--- src/rtl/seg_rx.sv ---
// seg_rx: decodes active-low 7-segment codes into a show-ahead FIFO of {err, digit}
module seg_rx #(
  parameter int DEPTH = 4
) (
  input  logic                     iClk,
  input  logic                     iRst,
  input  logic [6:0]               iSeg,
  input  logic                     iValid,
  output logic                     oReady,
  output logic [3:0]               oDigit,
  output logic                     oErr,
  output logic                     oValid,
  input  logic                     iReady,
  output logic [$clog2(DEPTH):0]   oCount,
  output logic [7:0]               oErrCnt
);
  localparam int AW = $clog2(DEPTH);
  localparam int CW = AW + 1;
  logic [4:0]    mem_q [DEPTH];
  logic [AW-1:0] wr_ptr_q, wr_ptr_d, rd_ptr_q, rd_ptr_d;
  logic [CW-1:0] count_q, count_d;
  logic [7:0]    err_cnt_q, err_cnt_d;
  logic [6:0]    p;
  logic [4:0]    dec, head;
  logic          push, pop;
  always_comb begin
    p = ~iSeg;
    case (p)
      7'b011_1111: dec = 5'h00;
      7'b000_0110: dec = 5'h01;
      7'b101_1011: dec = 5'h02;
      7'b100_1111: dec = 5'h03;
      7'b110_0110: dec = 5'h04;
      7'b110_1101: dec = 5'h05;
      7'b111_1101: dec = 5'h06;
      7'b000_0111: dec = 5'h07;
      7'b111_1111: dec = 5'h08;
      7'b110_1111: dec = 5'h09;
      default:     dec = 5'h1F;
    endcase
  end
  // full is never bypassed by a same-cycle pop; reset blocks both sides
  assign oReady = !iRst && (count_q < CW'(DEPTH));
  assign oValid = count_q != '0;
  assign push   = iValid && oReady;
  assign pop    = !iRst && oValid && iReady;
  assign head   = mem_q[rd_ptr_q];
  assign oDigit = oValid ? head[3:0] : 4'h0;
  assign oErr   = oValid && head[4];
  assign oCount  = count_q;
  assign oErrCnt = err_cnt_q;
  always_comb begin
    wr_ptr_d  = push ? wr_ptr_q + 1'b1 : wr_ptr_q;
    rd_ptr_d  = pop ? rd_ptr_q + 1'b1 : rd_ptr_q;
    count_d   = (push && !pop) ? count_q + 1'b1 : (pop && !push) ? count_q - 1'b1 : count_q;
    err_cnt_d = (push && dec[4] && err_cnt_q != 8'hFF) ? err_cnt_q + 8'd1 : err_cnt_q;
  end
  always_ff @(posedge iClk) begin
    if (iRst) begin
      wr_ptr_q  <= '0;
      rd_ptr_q  <= '0;
      count_q   <= '0;
      err_cnt_q <= '0;
    end else begin
      wr_ptr_q  <= wr_ptr_d;
      rd_ptr_q  <= rd_ptr_d;
      count_q   <= count_d;
      err_cnt_q <= err_cnt_d;
    end
  end
  always_ff @(posedge iClk) begin
    if (push) mem_q[wr_ptr_q] <= dec;
  end
endmodule

--- config.mk ---
export PLATFORM = asap7
export DESIGN_NAME = seg_rx
export DESIGN_NICKNAME = d
export VERILOG_FILES = /design/src/rtl/seg_rx.sv
export SDC_FILE = /design/constraint.sdc
export NUM_CORES = 1
export LEC_CHECK = 0
export BUFFER_PORTS_ARGS = -buffer_cell BUFx4_ASAP7_75t_R
export CELL_PAD_IN_SITES_DETAIL_PLACEMENT = 0
export CELL_PAD_IN_SITES_GLOBAL_PLACEMENT = 1
export CORE_ASPECT_RATIO = 1.75
export CORE_MARGIN = 2.5
export CORE_UTILIZATION = 35
export CORNER = BC
export DETAILED_ROUTE_END_ITERATION = 16
export GPL_TIMING_DRIVEN = 1
export PLACE_DENSITY_LB_ADDON = 0.1
export SYNTH_ARGS = -nofsm -noshare
export SYNTH_HDL_FRONTEND = slang
export SYNTH_SLANG_ARGS = --single-unit
--- constraint.sdc ---
# times in ps, capacitances in fF
create_clock -name iClk -period 220 [get_ports iClk]
set_input_delay 44 -clock iClk [delete_from_list [all_inputs] [get_ports iClk]]
set_output_delay 44 -clock iClk [all_outputs]
set_load 10 [all_outputs]
# --- After elaboration in Yosys (flattened, before gate mapping) ---
# Memory sizes are Yosys's and may differ from the RTL's. A register that Yosys moved wholly into a read port is not among the register bits.
# Cells that the tools add are included.
op_classes:
  addsub: 5
  n_lt_le_gt_ge: 1
  n_eq_ne: 11
  mux: 8
  n_bitwise: 1
  reduce_logical: 14
op_table:
  columns: ["op", "count"]
  rows:
  - ["one-hot mux 5 bit (10 select lines)", 1]
  - ["== test 7 bit (second input constant)", 7]
  - ["== test 7 x 3 -> 1 bit (second input constant)", 2]
  - ["logical AND 1 bit", 9]
  - ["adder 8 x 1 -> 8 bit (second input constant)", 1]
  - ["inequality test 8 bit (second input constant)", 1]
  - ["== test 7 x 6 -> 1 bit (second input constant)", 1]
  - ["NOT 7 bit", 1]
  - ["2-to-1 mux 3 bit", 2]
  - ["adder 2 x 1 -> 2 bit (second input constant)", 2]
  - ["2-to-1 mux 2 bit", 2]
  - ["2-to-1 mux 4 bit", 1]
  - ["adder 3 x 1 -> 3 bit (second input constant)", 1]
  - ["zero test 1 bit", 3]
  - ["less-than comparator 3 bit (second input constant)", 1]
  - ["nonzero test 3 bit", 1]
  - ["subtractor 3 x 1 -> 3 bit (second input constant)", 1]
  - ["2-to-1 mux 1 bit", 2]
  - ["nonzero test 2 bit", 1]
word_totals:
  ff_bits: 15
  ram_bits: 20
  in_bits: 11
  out_inout_bits: 18
  wordCells: 45
  mem_count: 1
mem_list:
  columns: ["name", "words", "word_bits", "read_ports", "rd_ports_with_merged_regs", "wr", "line", "source"]
  rows:
  - ["mem_q", 4, 5, 1, 1, 1, "19", "logic [4:0] mem_q [DEPTH];"]

# --- Depth between registers and ports, before layout ---
# Gate-level depths: netlist of the first run.
logic_depth:
  depth_word: 7
  depth_mapped: 10
  mapped_depth_nobuf: 9

# --- Worst setup path after synthesis of the first run ---
# OpenSTA, ideal clock, no wires.
synth_path:
  path_type: "register to register"
  start: "register count_q[2] (netlist: oCount[2])"
  end: "register count_q[2] (netlist: oCount[2])"
  arrival_ps: 240.5
  required_ps: 204.9
  path_slack_ps: -35.5
  path_stages_with_launch: 10
  path_buffers: 1
  period_less_slack_ps: 255.5
  cell_sequence: "DFFHQNx1 INVx1 OR3x1 BUFx2 AO21x1 FAx1 INVx1 OR4x1 NAND2x1 OA21x2"
synth_between:
  elab_chain_cells: 6
synth_lines:
  columns: ["item", "line", "source"]
  rows:
  - ["start: declaration", "21", "logic [CW-1:0] count_q, count_d;"]
  - ["start signal: assignment", "67", "count_q <= count_d;"]
  - ["nonzero test 3 bit *", "44", "assign oValid = count_q != '0;"]
  - ["net oValid", "12", "output logic oValid,"]
  - ["logical AND 1 bit * (2 in a row)", "46", "assign pop = !iRst && oValid && iReady;"]
  - ["zero test 1 bit", "55", "count_d = (push && !pop) ? count_q + 1'b1 : (pop && !push) ? count_q - 1'b1 : count_q;"]
  - ["logical AND 1 bit", "55", null]
  - ["2-to-1 mux 3 bit / nonzero test 2 bit (equally long branches)", null, null]
# Mark *: on every way through the listed nets, which the timed path passes. The rest lies on a longest branch. The select of a mux whose other input is x is not followed.
# A chain may end at the register's enable or synchronous reset.

==> results of run 1 <==
## final timing paths
path | slack (ps) | to | depth (start not counted)
max | -0.4 | oDigit[0] | 5
min | 14 | oErrCnt[7]$_SDFFE_PP0P_ | 2
max reg2reg | 23 | oCount[2]$_SDFFE_PP0P_ | 9
min reg2reg | 43 | oErrCnt[7]$_SDFFE_PP0P_ | 1
## Yosys cell counts, drive strengths merged
| library cell | number |
|---|---|
| OR3 | 10 |
| NAND2 | 28 |
| BUF | 9 |
| NOR2 | 9 |
| OAI21 | 5 |
| AND2 | 6 |
| OA211 | 16 |
| AOI22 | 2 |
| DFFHQN | 37 |
| NAND3 | 1 |
| XOR2 | 1 |
| OA21 | 23 |
| AOI21 | 1 |
| OR2 | 2 |
| AND4 | 4 |
| XNOR2 | 4 |
| INV | 34 |
| OR5 | 2 |
| AND3 | 13 |
| AOI221 | 1 |
| AND5 | 3 |
| FA | 1 |
| AOI211 | 1 |
| AO21 | 12 |
| AO221 | 1 |
| OR4 | 3 |
## worst register-to-register path, stage delays in order, from the launching register on
cell and delay [ps]:
DFFHQNx2 46, BUFx3 18, AND2x4 14, NAND2x1 9
AO21x1 20, FAx1 20, INVx1 12, OR4x1 28
NAND2x1 9, OA21x2 16
## layer usage
| layer | global-route usage [%] | wire length [um] |
|---|---|---|
| M7 | 0 | 0 |
| M6 | 0 | 0 |
| M5 | 1.35 | 20 |
| M4 | 1.64 | 38 |
| M3 | 8.32 | 322 |
| M2 | 7.04 | 219 |
## power breakdown
part / internal [mW] / total [mW] / switching (mW)
combinational: 0.311 / 0.646 / 0.334
sequential: 0.340 / 0.377 / 0.0365
clock: 0.0713 / 0.153 / 0.0816
total: 0.723 / 1.18 / 0.452
## timing repair
action                     CTS  global route
gates resized for setup     16             0
pin swaps                    1             1
setup endpoints to repair    6             5
hold buffers                 0             0
setup buffers                6             1
## registers in the layout, indices dropped and copies added, names as in the netlist, named ones only
| signal | flops |
|---|---|
| oCount | 3 |
| mem_q | 20 |
| wr_ptr_q | 2 |
| rd_ptr_q | 2 |
| oErrCnt | 8 |
## final cells by class
cell class | instances | area [um^2]
clock buffers | 7 | 0.700
fillers | 449 | 41.2
inverters | 34 | 1.60
multi-input cells | 149 | 15.6
flip-flops and latches | 37 | 10.8
well taps | 86 | 2.51
repair buffers | 57 | 5.85
## logic make-up (layout without fill, tap and decap cells)
group,after synthesis,in the layout
adders and majority gates,1,1
AOI/OAI and AO/OA,62,62
buffers and inverters,43,98
and+or+nand+nor,81,81
DFF,37,37
xor gates and xnor gates,5,5
## stage by stage
step	utilization [%]	instance area [um^2]	setup WS (ps)	total power, mW	std cells
final	47.4	37.1	-0.388	1.18	370
after global routing	47.4	37.1	-6.90	1.22	370
after CTS	47.3	37.0	0.299	1.18	369
after detailed placement	45.3	35.5	-6.35	0.971	356
after global placement	45.3	35.5	-3.15	0.970	356
after floorplan	-	28.8	-6.09	0.845	229
==> impl_metrics.csv, run 1 <==
group,metric,value,unit
die,pin_count,29,
placement,dp_hpwl,467,um
status,violations,"negative setup slack",
placement,portBuffers,28,
setup_path,crit_required,176,ps
synth,seq_area_frac_synth,37.7,%
timing,hold_ws,14.5,ps
synth,syn_area,28.6,um^2
timing,setup_viol,1,
layout,final_net_count,296,
setup_path,cp_top_family,"compound AO/OA/AOI/OAI gates",
setup_path,crit_type,"reg -> out",
drt,wire_per_inst,1.63,um
synth,synth_comb_area_leader,"simple AND/OR/NAND/NOR gates",
clock_tree,cts_root_buf,"BUFx4",
die,coreArea,78.4,um^2
timing,rsz0062_at_grt,"true",
timing,drv_slew,0,
synth,synth.area.top_cells,"DFFHQNx1 38%, NAND2x1 8.6%, OA21x2 8.2%, OA211x2 6.5%, INVx1 5.0%",
synth,synth_top_area_share,37.7,%
min_path,hp-class,"in -> reg",
clock_tree,htreeDepth,2,
layout,layout_common_cells,"35 x DFFHQNx1, 28 x INVx1, 28 x NAND2x1, 28 x BUFx4, 25 x BUFx3",
clock_tree,cts.reportedPaths.clkPinSlew,16,ps
clock_tree,cts_buffers,5,
setup_path,end_kind,"primary output",
drt,drt-total-wl,602,um
pwr,max-vdd-ir-drop,5.21,mV
setup_path,max_stage_delay,40,ps
synth,yosysWarnings,1,
synth,synthSimpleGateAreaFrac,27.2,%
synth,syn-num-nets,241,
timing,tightest_slew,67.9,ps
timing,finalHoldViolCount,0,
pwr,power_density,31700,mW/mm^2
timing,skew,2.12,ps
synth,synth-seq-cells,37,
grt,grt_pass1_vias,2038,
synth,synth_cell_types,32,
synth,yosys.area.top_type,"DFFHQNx1",
layout,drive_gt1_share,45.8,%
grt,grt.overflow.total,0,
setup_path,cp_max_fo,20,
clock_tree,cts_tree,"done",
drt,detail-route-antenna-nets,0,
layout,mostFrequentLayoutCell,"DFFHQNx1",
pwr,p_leak,25.0,nW
setup_path,crit_slowest_cell,"DFFHQNx1",
placement,gp_congestion,0.512,
drt,drc,0,
job,maxCapViolCount,0,
min_path,min_from,"iRst",
die,die_h,17.0,um
grt,grt_pass1_wl,970,um
die,placementRows,43,
clock_tree,clkLatencyLatePin,41,ps
grt,grt_usage,3.80,%
setup_path,setup.worst_path.start_class,"register",
synth,synthAdderAreaFrac,0.713,%
synth,synth_xor_area_share,2.85,%
synth,synth_compound_area_share,23.7,%
die,die_w,11.8,um
timing,post-route-min-period,220,ps
timing,fmax,4540,MHz
synth,synthCells,229,
setup_path,crit_chain,"BUFx6f, NAND2x1, OA211x2, OA21x2, BUFx6f",
grt,grt_max_degree,21,
die,start_util,36.5,%
setup_path,worstPathBufferInverterCount,2,
timing,max_slew_margin,78.8,%
timing,fin_crit_sh,100,%
clock_tree,cts.sinks,37,
timing,setup_slack,-0.388,ps
drt,num_vias,2141,
drt,drtIter0Drc,60,
setup_path,reg2reg_from,"oCount[2]$_SDFFE_PP0P_",
setup_path,worst_ep_arrival_time,176,ps
die,die_area,201,um^2
synth,syn_avg_cell_area,0.125,um^2
layout,syn_to_final_growth,29.7,%
clock_tree,cts.path.max_buffers,2,
drt,detail_route.vias_per_cell,5.79,
layout,diodes,0,
status,outcome,"finished, violations left",
setup_path,crit_top_cell,"BUFx6f",
timing,tns,-0.388,ps
drt,drtPass1Iterations,2,
(Power assumes the default switching activity.)
==> inputs of run 2 (changes only) <==
- CORE_UTILIZATION: 35 -> 41
==> impl_metrics.csv, run 2 (same netlist as run 1, synthesis figures left out) <==
group,metric,value,unit
setup_path,cp_top_family,"flip-flops",
drt,detail_route.vias_per_cell,5.68,
setup_path,crit_type,"reg -> out",
grt,grt.overflow.total,0,
job,maxCapViolCount,0,
pwr,p_leak,24.8,nW
drt,drtIter0Drc,39,
clock_tree,cts_root_buf,"BUFx4",
timing,finalHoldViolCount,0,
pwr,power_density,31800,mW/mm^2
drt,num_vias,2040,
timing,setup_slack,-4.21,ps
timing,drv_slew,0,
setup_path,max_stage_delay,48,ps
drt,detail-route-antenna-nets,0,
status,violations,"negative setup slack",
clock_tree,clkLatencyLatePin,41,ps
placement,portBuffers,28,
setup_path,worstPathBufferInverterCount,2,
drt,drtPass1Iterations,2,
pwr,p_sw,451,uW
clock_tree,cts_tree,"done",
setup_path,crit_chain,"BUFx3, NAND2x1, OA211x2, OA21x2, BUFx6f",
placement,dp_hpwl,447,um
layout,diodes,0,
layout,drive_gt1_share,44.8,%
placement,gp_congestion,0.499,
clock_tree,cts.reportedPaths.clkPinSlew,16,ps
timing,rsz0062_at_grt,"true",
layout,syn_to_final_growth,27.9,%
timing,fin_crit_sh,102,%
pwr,combPwrFrac,54.5,%
layout,mostFrequentLayoutCell,"DFFHQNx1",
setup_path,setup.worst_path.start_class,"register",
layout,layout_common_cells,"36 x DFFHQNx1, 29 x INVx1, 28 x BUFx4",
timing,fmax,4460,MHz
setup_path,crit_slowest_cell,"DFFHQNx1",
die,pin_count,29,
layout,stdcell_area,36.6,um^2
timing,tightest_slew,66.3,ps
setup_path,end_kind,"primary output",
grt,grt_pass1_vias,2050,
die,coreArea,67.7,um^2
die,start_util,42.3,%
layout,largest-register,"mem_q",
layout,postLayoutCoreUtil,54.1,%
timing,setup_viol,5,
drt,wl_m2,218,um
clock_tree,htreeDepth,2,
pwr,intPower,714,uW
pwr,max-vdd-ir-drop,6.13,mV
clock_tree,cts_buffers,5,
grt,grt_pass1_wl,959,um
layout,fillers,386,
timing,skew,2.04,ps
clock_tree,cts.path.max_buffers,2,
min_path,hp-class,"in -> reg",
pwr,clkPwrFrac,13.1,%
layout,fin_cells,359,
timing,post-route-min-period,224,ps
layout,largest_register_ffs,20,
drt,wl_m4,47,um
status,outcome,"finished, violations left",
drt,drt-total-wl,589,um
setup_path,crit_required,176,ps
drt,m3_wirelength,295,um
placement,placedInstanceArea,35.0,um^2
grt,grt_max_degree,15,
timing,max_slew_margin,79.3,%
pwr,p_sw_share,38.7,%
pwr,power,1.16,mW
die,die_h,16.1,um
clock_tree,cts.sinks,37,
pwr,seq_power_share,32.4,%
drt,wire_per_inst,1.64,um
layout,final_net_count,291,
setup_path,worst_ep_arrival_time,180,ps
die,die_w,11.3,um
placement,pre_cts_slack,-3.30,ps
setup_path,cp_max_fo,5,
die,die_area,182,um^2
grt,grt_usage,4.11,%
drt,drc,0,
placement,place_inst,346,
die,placementRows,40,
==> run 2: cell types whose count changed in the layout (fill, tap and decap cells not counted) <==
cell	change
DFFHQNx2	-1
BUFx3	-5
NAND2x1	-2
NAND2x2	+2
INVx1	+1
DFFHQNx1	+1
INVx2	-1
==> run 2: path summary, 6_finish.rpt <==
| check | depth (start not counted) | start | slack, ps | endpoint |
|---|---|---|---|---|
| hold reg to reg | 1 | oErrCnt[7]$_SDFFE_PP0P_ | 43 | oErrCnt[7]$_SDFFE_PP0P_ |
| hold / removal | 2 | iRst | 14 | oErrCnt[7]$_SDFFE_PP0P_ |
| setup / recovery | 5 | register | -4 | oDigit[0] |
| setup reg to reg | 9 | oCount[1]$_SDFFE_PP0P_ | 21 | oCount[2]$_SDFFE_PP0P_ |
==> run 2: cell type report <==
| class | count | area, um^2 | share of cell area (%) |
|---|---|---|---|
| Clock buffer | 7 | 0.700 | 1.91 |
| Inverter | 34 | 1.59 | 4.34 |
| Multi-Input combinational cell | 149 | 15.8 | 43.1 |
| Sequential cell | 37 | 10.8 | 29.5 |
| Timing Repair Buffer | 52 | 5.41 | 14.8 |
| Tap cell | 80 | 2.33 | 6.37 |
==> run 2: what timing repair did <==
item | 4_1_cts | 5_1_grt
endpoints found under the hold margin | 0 | 0
hold buffers | 0 | 0
endpoints found under the setup margin | 6 | 5
setup buffers | 4 | 0
gates resized for setup | 16 | 2
pin swaps | 7 | 4
cloned | 2 | 0
==> run 2: power groups by stage <==
stage          Clock, mW  Sequential (mW)  Combinational (mW)
4_1_cts            0.156            0.377               0.640
3_5_place_dp           0            0.388               0.580
3_3_place_gp           0            0.388               0.578
5_1_grt            0.163            0.380               0.661
2_1_floorplan          0            0.384               0.461
6_report           0.152            0.377               0.635
==> run 2: through the flow <==
stage	TNS (ps)	hold slack, ps
2_1_floorplan	-6.09	38.7
3_5_place_dp	-12.0	43.0
3_3_place_gp	-2.01	42.6
5_1_grt	-47.4	12.6
4_1_cts	-26.5	12.9
6_report	-19.5	13.8
==> run 2: per-layer routing <==
| layer | part of all wire (%) | track usage, % | vias up |
|---|---|---|---|
| M1 | - | - | 876 |
| M2 | 37 | 7.61 | 1081 |
| M3 | 50 | 8.50 | 60 |
| M4 | 8.0 | 2.20 | 23 |
| M5 | 4.6 | 1.70 | 0 |
| M6 | 0 | 0 | 0 |
| M7 | 0 | 0 | - |
==> inputs of run 3 (changes only) <==
- ABC_AREA: not set -> 1
- CORE_UTILIZATION: 41 -> 42
==> impl_metrics.csv, run 3 <==
group,metric,value,unit
synth,synth_ff_type,"DFFHQNx1",
die,placementRows,43,
setup_path,crit_type,"reg -> out",
setup_path,reg2reg_from,"oErrCnt[0]$_SDFFE_PP0P_",
synth,synth.area.top_cells,"DFFHQNx1 32%, NOR2x1 9.4%, AOI21x1 9.4%, AO21x1 7.0%, NAND3x1 5.7%",
pwr,p_sw,413,uW
timing,setup_slack,6.01,ps
pwr,combPwrFrac,45.6,%
clock_tree,clkLatencyLatePin,42,ps
status,outcome,"completed",
drt,drt-total-wl,646,um
pwr,seq_power_share,34.2,%
clock_tree,cts_tree,"done",
layout,final_net_count,326,
drt,detail_route.vias_per_cell,5.50,
job,maxCapViolCount,0,
timing,fin_crit_sh,97.3,%
timing,tightest_slew,79.6,ps
pwr,max-vdd-ir-drop,8.52,mV
grt,grt_usage,4.20,%
drt,drtPass1Iterations,2,
synth,async_flop_share,0,%
synth,yosysWarnings,1,
timing,finalHoldViolCount,0,
setup_path,crit_required,176,ps
clock_tree,cts_root_buf,"BUFx4",
setup_path,ff2ff_path_depth,7,
synth,yosys-top-cells-count,"37 x DFFHQNx1, 37 x INVx1, 36 x NOR2x1",
die,die_h,16.8,um
layout,syn_to_final_growth,21.4,%
setup_path,setup.worst_path.start_class,"register",
drt,detail-route-antenna-nets,0,
synth,syn-num-nets,284,
placement,portBuffers,28,
die,start_util,43.3,%
timing,hold_ws,30.6,ps
timing,drv_slew,0,
setup_path,timing.rr.end,"oErrCnt[1]$_SDFFE_PP0P_",
clock_tree,hold_buffers,0,
layout,multi_input_area,19.9,um^2
synth,seq_area_frac_synth,32.1,%
min_path,hp-class,"in -> reg",
placement,gp_congestion,0.538,
synth,synth_top_area_share,32.1,%
clock_tree,cts.sinks,37,
pwr,p_leak,25.7,nW
placement,pre_cts_slack,8.07,ps
drt,wire_per_inst,1.61,um
drt,drc,0,
pwr,clkPwrFrac,20.2,%
setup_path,crit_chain,"BUFx6f, AO21x1, AO21x1, AOI21x1, BUFx6f",
setup_path,end_kind,"primary output",
clock_tree,cts_buffers,5,
pwr,power,1.10,mW
timing,rsz0062_at_grt,"true",
layout,mostFrequentLayoutCell,"DFFHQNx1",
layout,seq_area,10.8,um^2
grt,grt_pass1_wl,1060,um
layout,largest-register,"mem_q",
grt,grt.overflow.total,0,
synth,synth_cell_types,26,
setup_path,max_stage_delay,45,ps
clock_tree,cts.path.max_buffers,2,
layout,fillers,462,
die,die_w,11.8,um
timing,fmax,4670,MHz
pwr,intPower,682,uW
pwr,p_sw_share,37.8,%
setup_path,worst_ep_arrival_time,170,ps
die,pin_count,29,
clock_tree,htreeDepth,2,
clock_tree,cts.reportedPaths.clkPinSlew,18,ps
timing,post-route-min-period,214,ps
die,die_area,198,um^2
synth,synthCells,272,
layout,diodes,0,
setup_path,endpoint,"oDigit[0]",
setup_path,crit_slowest_cell,"DFFHQNx1",
setup_path,rrSetupSlack,23,ps
synth,syn_area,33.7,um^2
placement,dp_hpwl,543,um
grt,grt_max_degree,13,
layout,largest_register_ffs,20,
grt,grt_pass1_vias,2218,
drt,drtIter0Drc,21,
timing,skew,2.20,ps
layout,layout_common_cells,"37 x DFFHQNx1, 36 x INVx1, 36 x NOR2x1",
synth,syn_avg_cell_area,0.124,um^2
timing,max_slew_margin,75.1,%
synth,yosys.area.top_type,"DFFHQNx1",
die,coreArea,77.7,um^2
synth,synth-seq-cells,37,
drt,num_vias,2205,
layout,drive_gt1_share,31.1,%
setup_path,cp_max_fo,9,
pwr,power_density,26800,mW/mm^2
timing,setup_viol,0,
layout,postLayoutCoreUtil,52.5,%
==> run 3: cell types whose count changed in the layout (fill, tap and decap cells not counted), moves of 6 or more <==
cell and delta:
OA21x2 -15, NAND2x1 -12, NAND3x1 +12, BUFx3 -6, OAI21x1 +10, INVx1 +7, OA211x2 -16, XOR2x2 +7
NOR2x2 +6, NOR2x1 +27, AOI21x1 +26, OR3x1 -9, AO21x1 +15
==> run 3: cell type report <==
class,instances,share of cell area [%]
Multi-Input combinational cell,184,48.6
Sequential cell,37,26.4
Timing Repair Buffer,44,11.2
Tap cell,86,6.14
Inverter,42,4.78
Clock buffer,7,2.61
Clock inverter,1,0.179
==> run 3: how the worst min path moves through the flow <==
stage,start,to,depth (start not counted)
finish,iValid,wr_ptr_q[0]$_SDFFE_PP0P_,3
global route,iValid,wr_ptr_q[0]$_SDFFE_PP0P_,3
CTS,iValid,wr_ptr_q[0]$_SDFFE_PP0P_,3
detailed placement,oErrCnt[7]$_SDFFE_PP0P_,oErrCnt[7]$_SDFFE_PP0P_,1
global placement,oErrCnt[7]$_SDFFE_PP0P_,oErrCnt[7]$_SDFFE_PP0P_,1
floorplan,oErrCnt[7]$_SDFFE_PP0P_,oErrCnt[7]$_SDFFE_PP0P_,1
==> run 3: logic make-up after synthesis <==
| logic type | count (synthesis) | synth area share [%] |
|---|---|---|
| AO/OA/AOI/OAI | 82 | 25.6 |
| XOR/XNOR | 7 | 3.34 |
| adder cells (fa/ha/maj) | 1 | 0.607 |
| buffers and inverters | 51 | 8.93 |
| flip-flops | 37 | 32.1 |
| AND/OR/NAND/NOR | 94 | 29.4 |
==> run 3: critical path: cells and delay by family (launching register included) <==
family                 cells  cell delay (ps)
DFF                        1               45
buffers and inverters      2               37
AOI/OAI and AO/OA          3               43
==> run 3: routing by layer <==
metal / wire [um] / up-vias / GRT usage, %
M5: 25 / 0 / 1.62
M2: 206 / 1168 / 6.77
M7: 0 / - / 0
M1: - / 954 / -
M4: 42 / 22 / 1.93
M3: 373 / 61 / 9.86
M6: 0 / 0 / 0
==> run 3: stage by stage <==
| stage | cells | instance area [um^2] | setup TNS (ps) |
|---|---|---|---|
| 2_1_floorplan | 272 | 33.7 | 0 |
| 3_3_place_gp | 389 | 39.1 | 0 |
| 3_5_place_dp | 389 | 39.1 | 0 |
| 4_1_cts | 399 | 40.5 | 0 |
| 5_1_grt | 401 | 40.8 | -3.90 |
| 6_report | 401 | 40.8 | 0 |
==> run 3: power groups by stage <==
stage               clock network, mW  registers [mW]  logic [mW]
floorplan                           0           0.381       0.377
global placement                    0           0.384       0.474
detailed placement                  0           0.384       0.474
CTS                             0.225           0.375       0.485
global route                    0.233           0.378       0.519
finish                          0.222           0.374       0.499
==> run 3: repair_timing <==
item,in CTS,in global routing
pin swaps,0,2
endpoints found under the setup margin,5,5
setup buffers,2,2
gates resized for setup,7,5
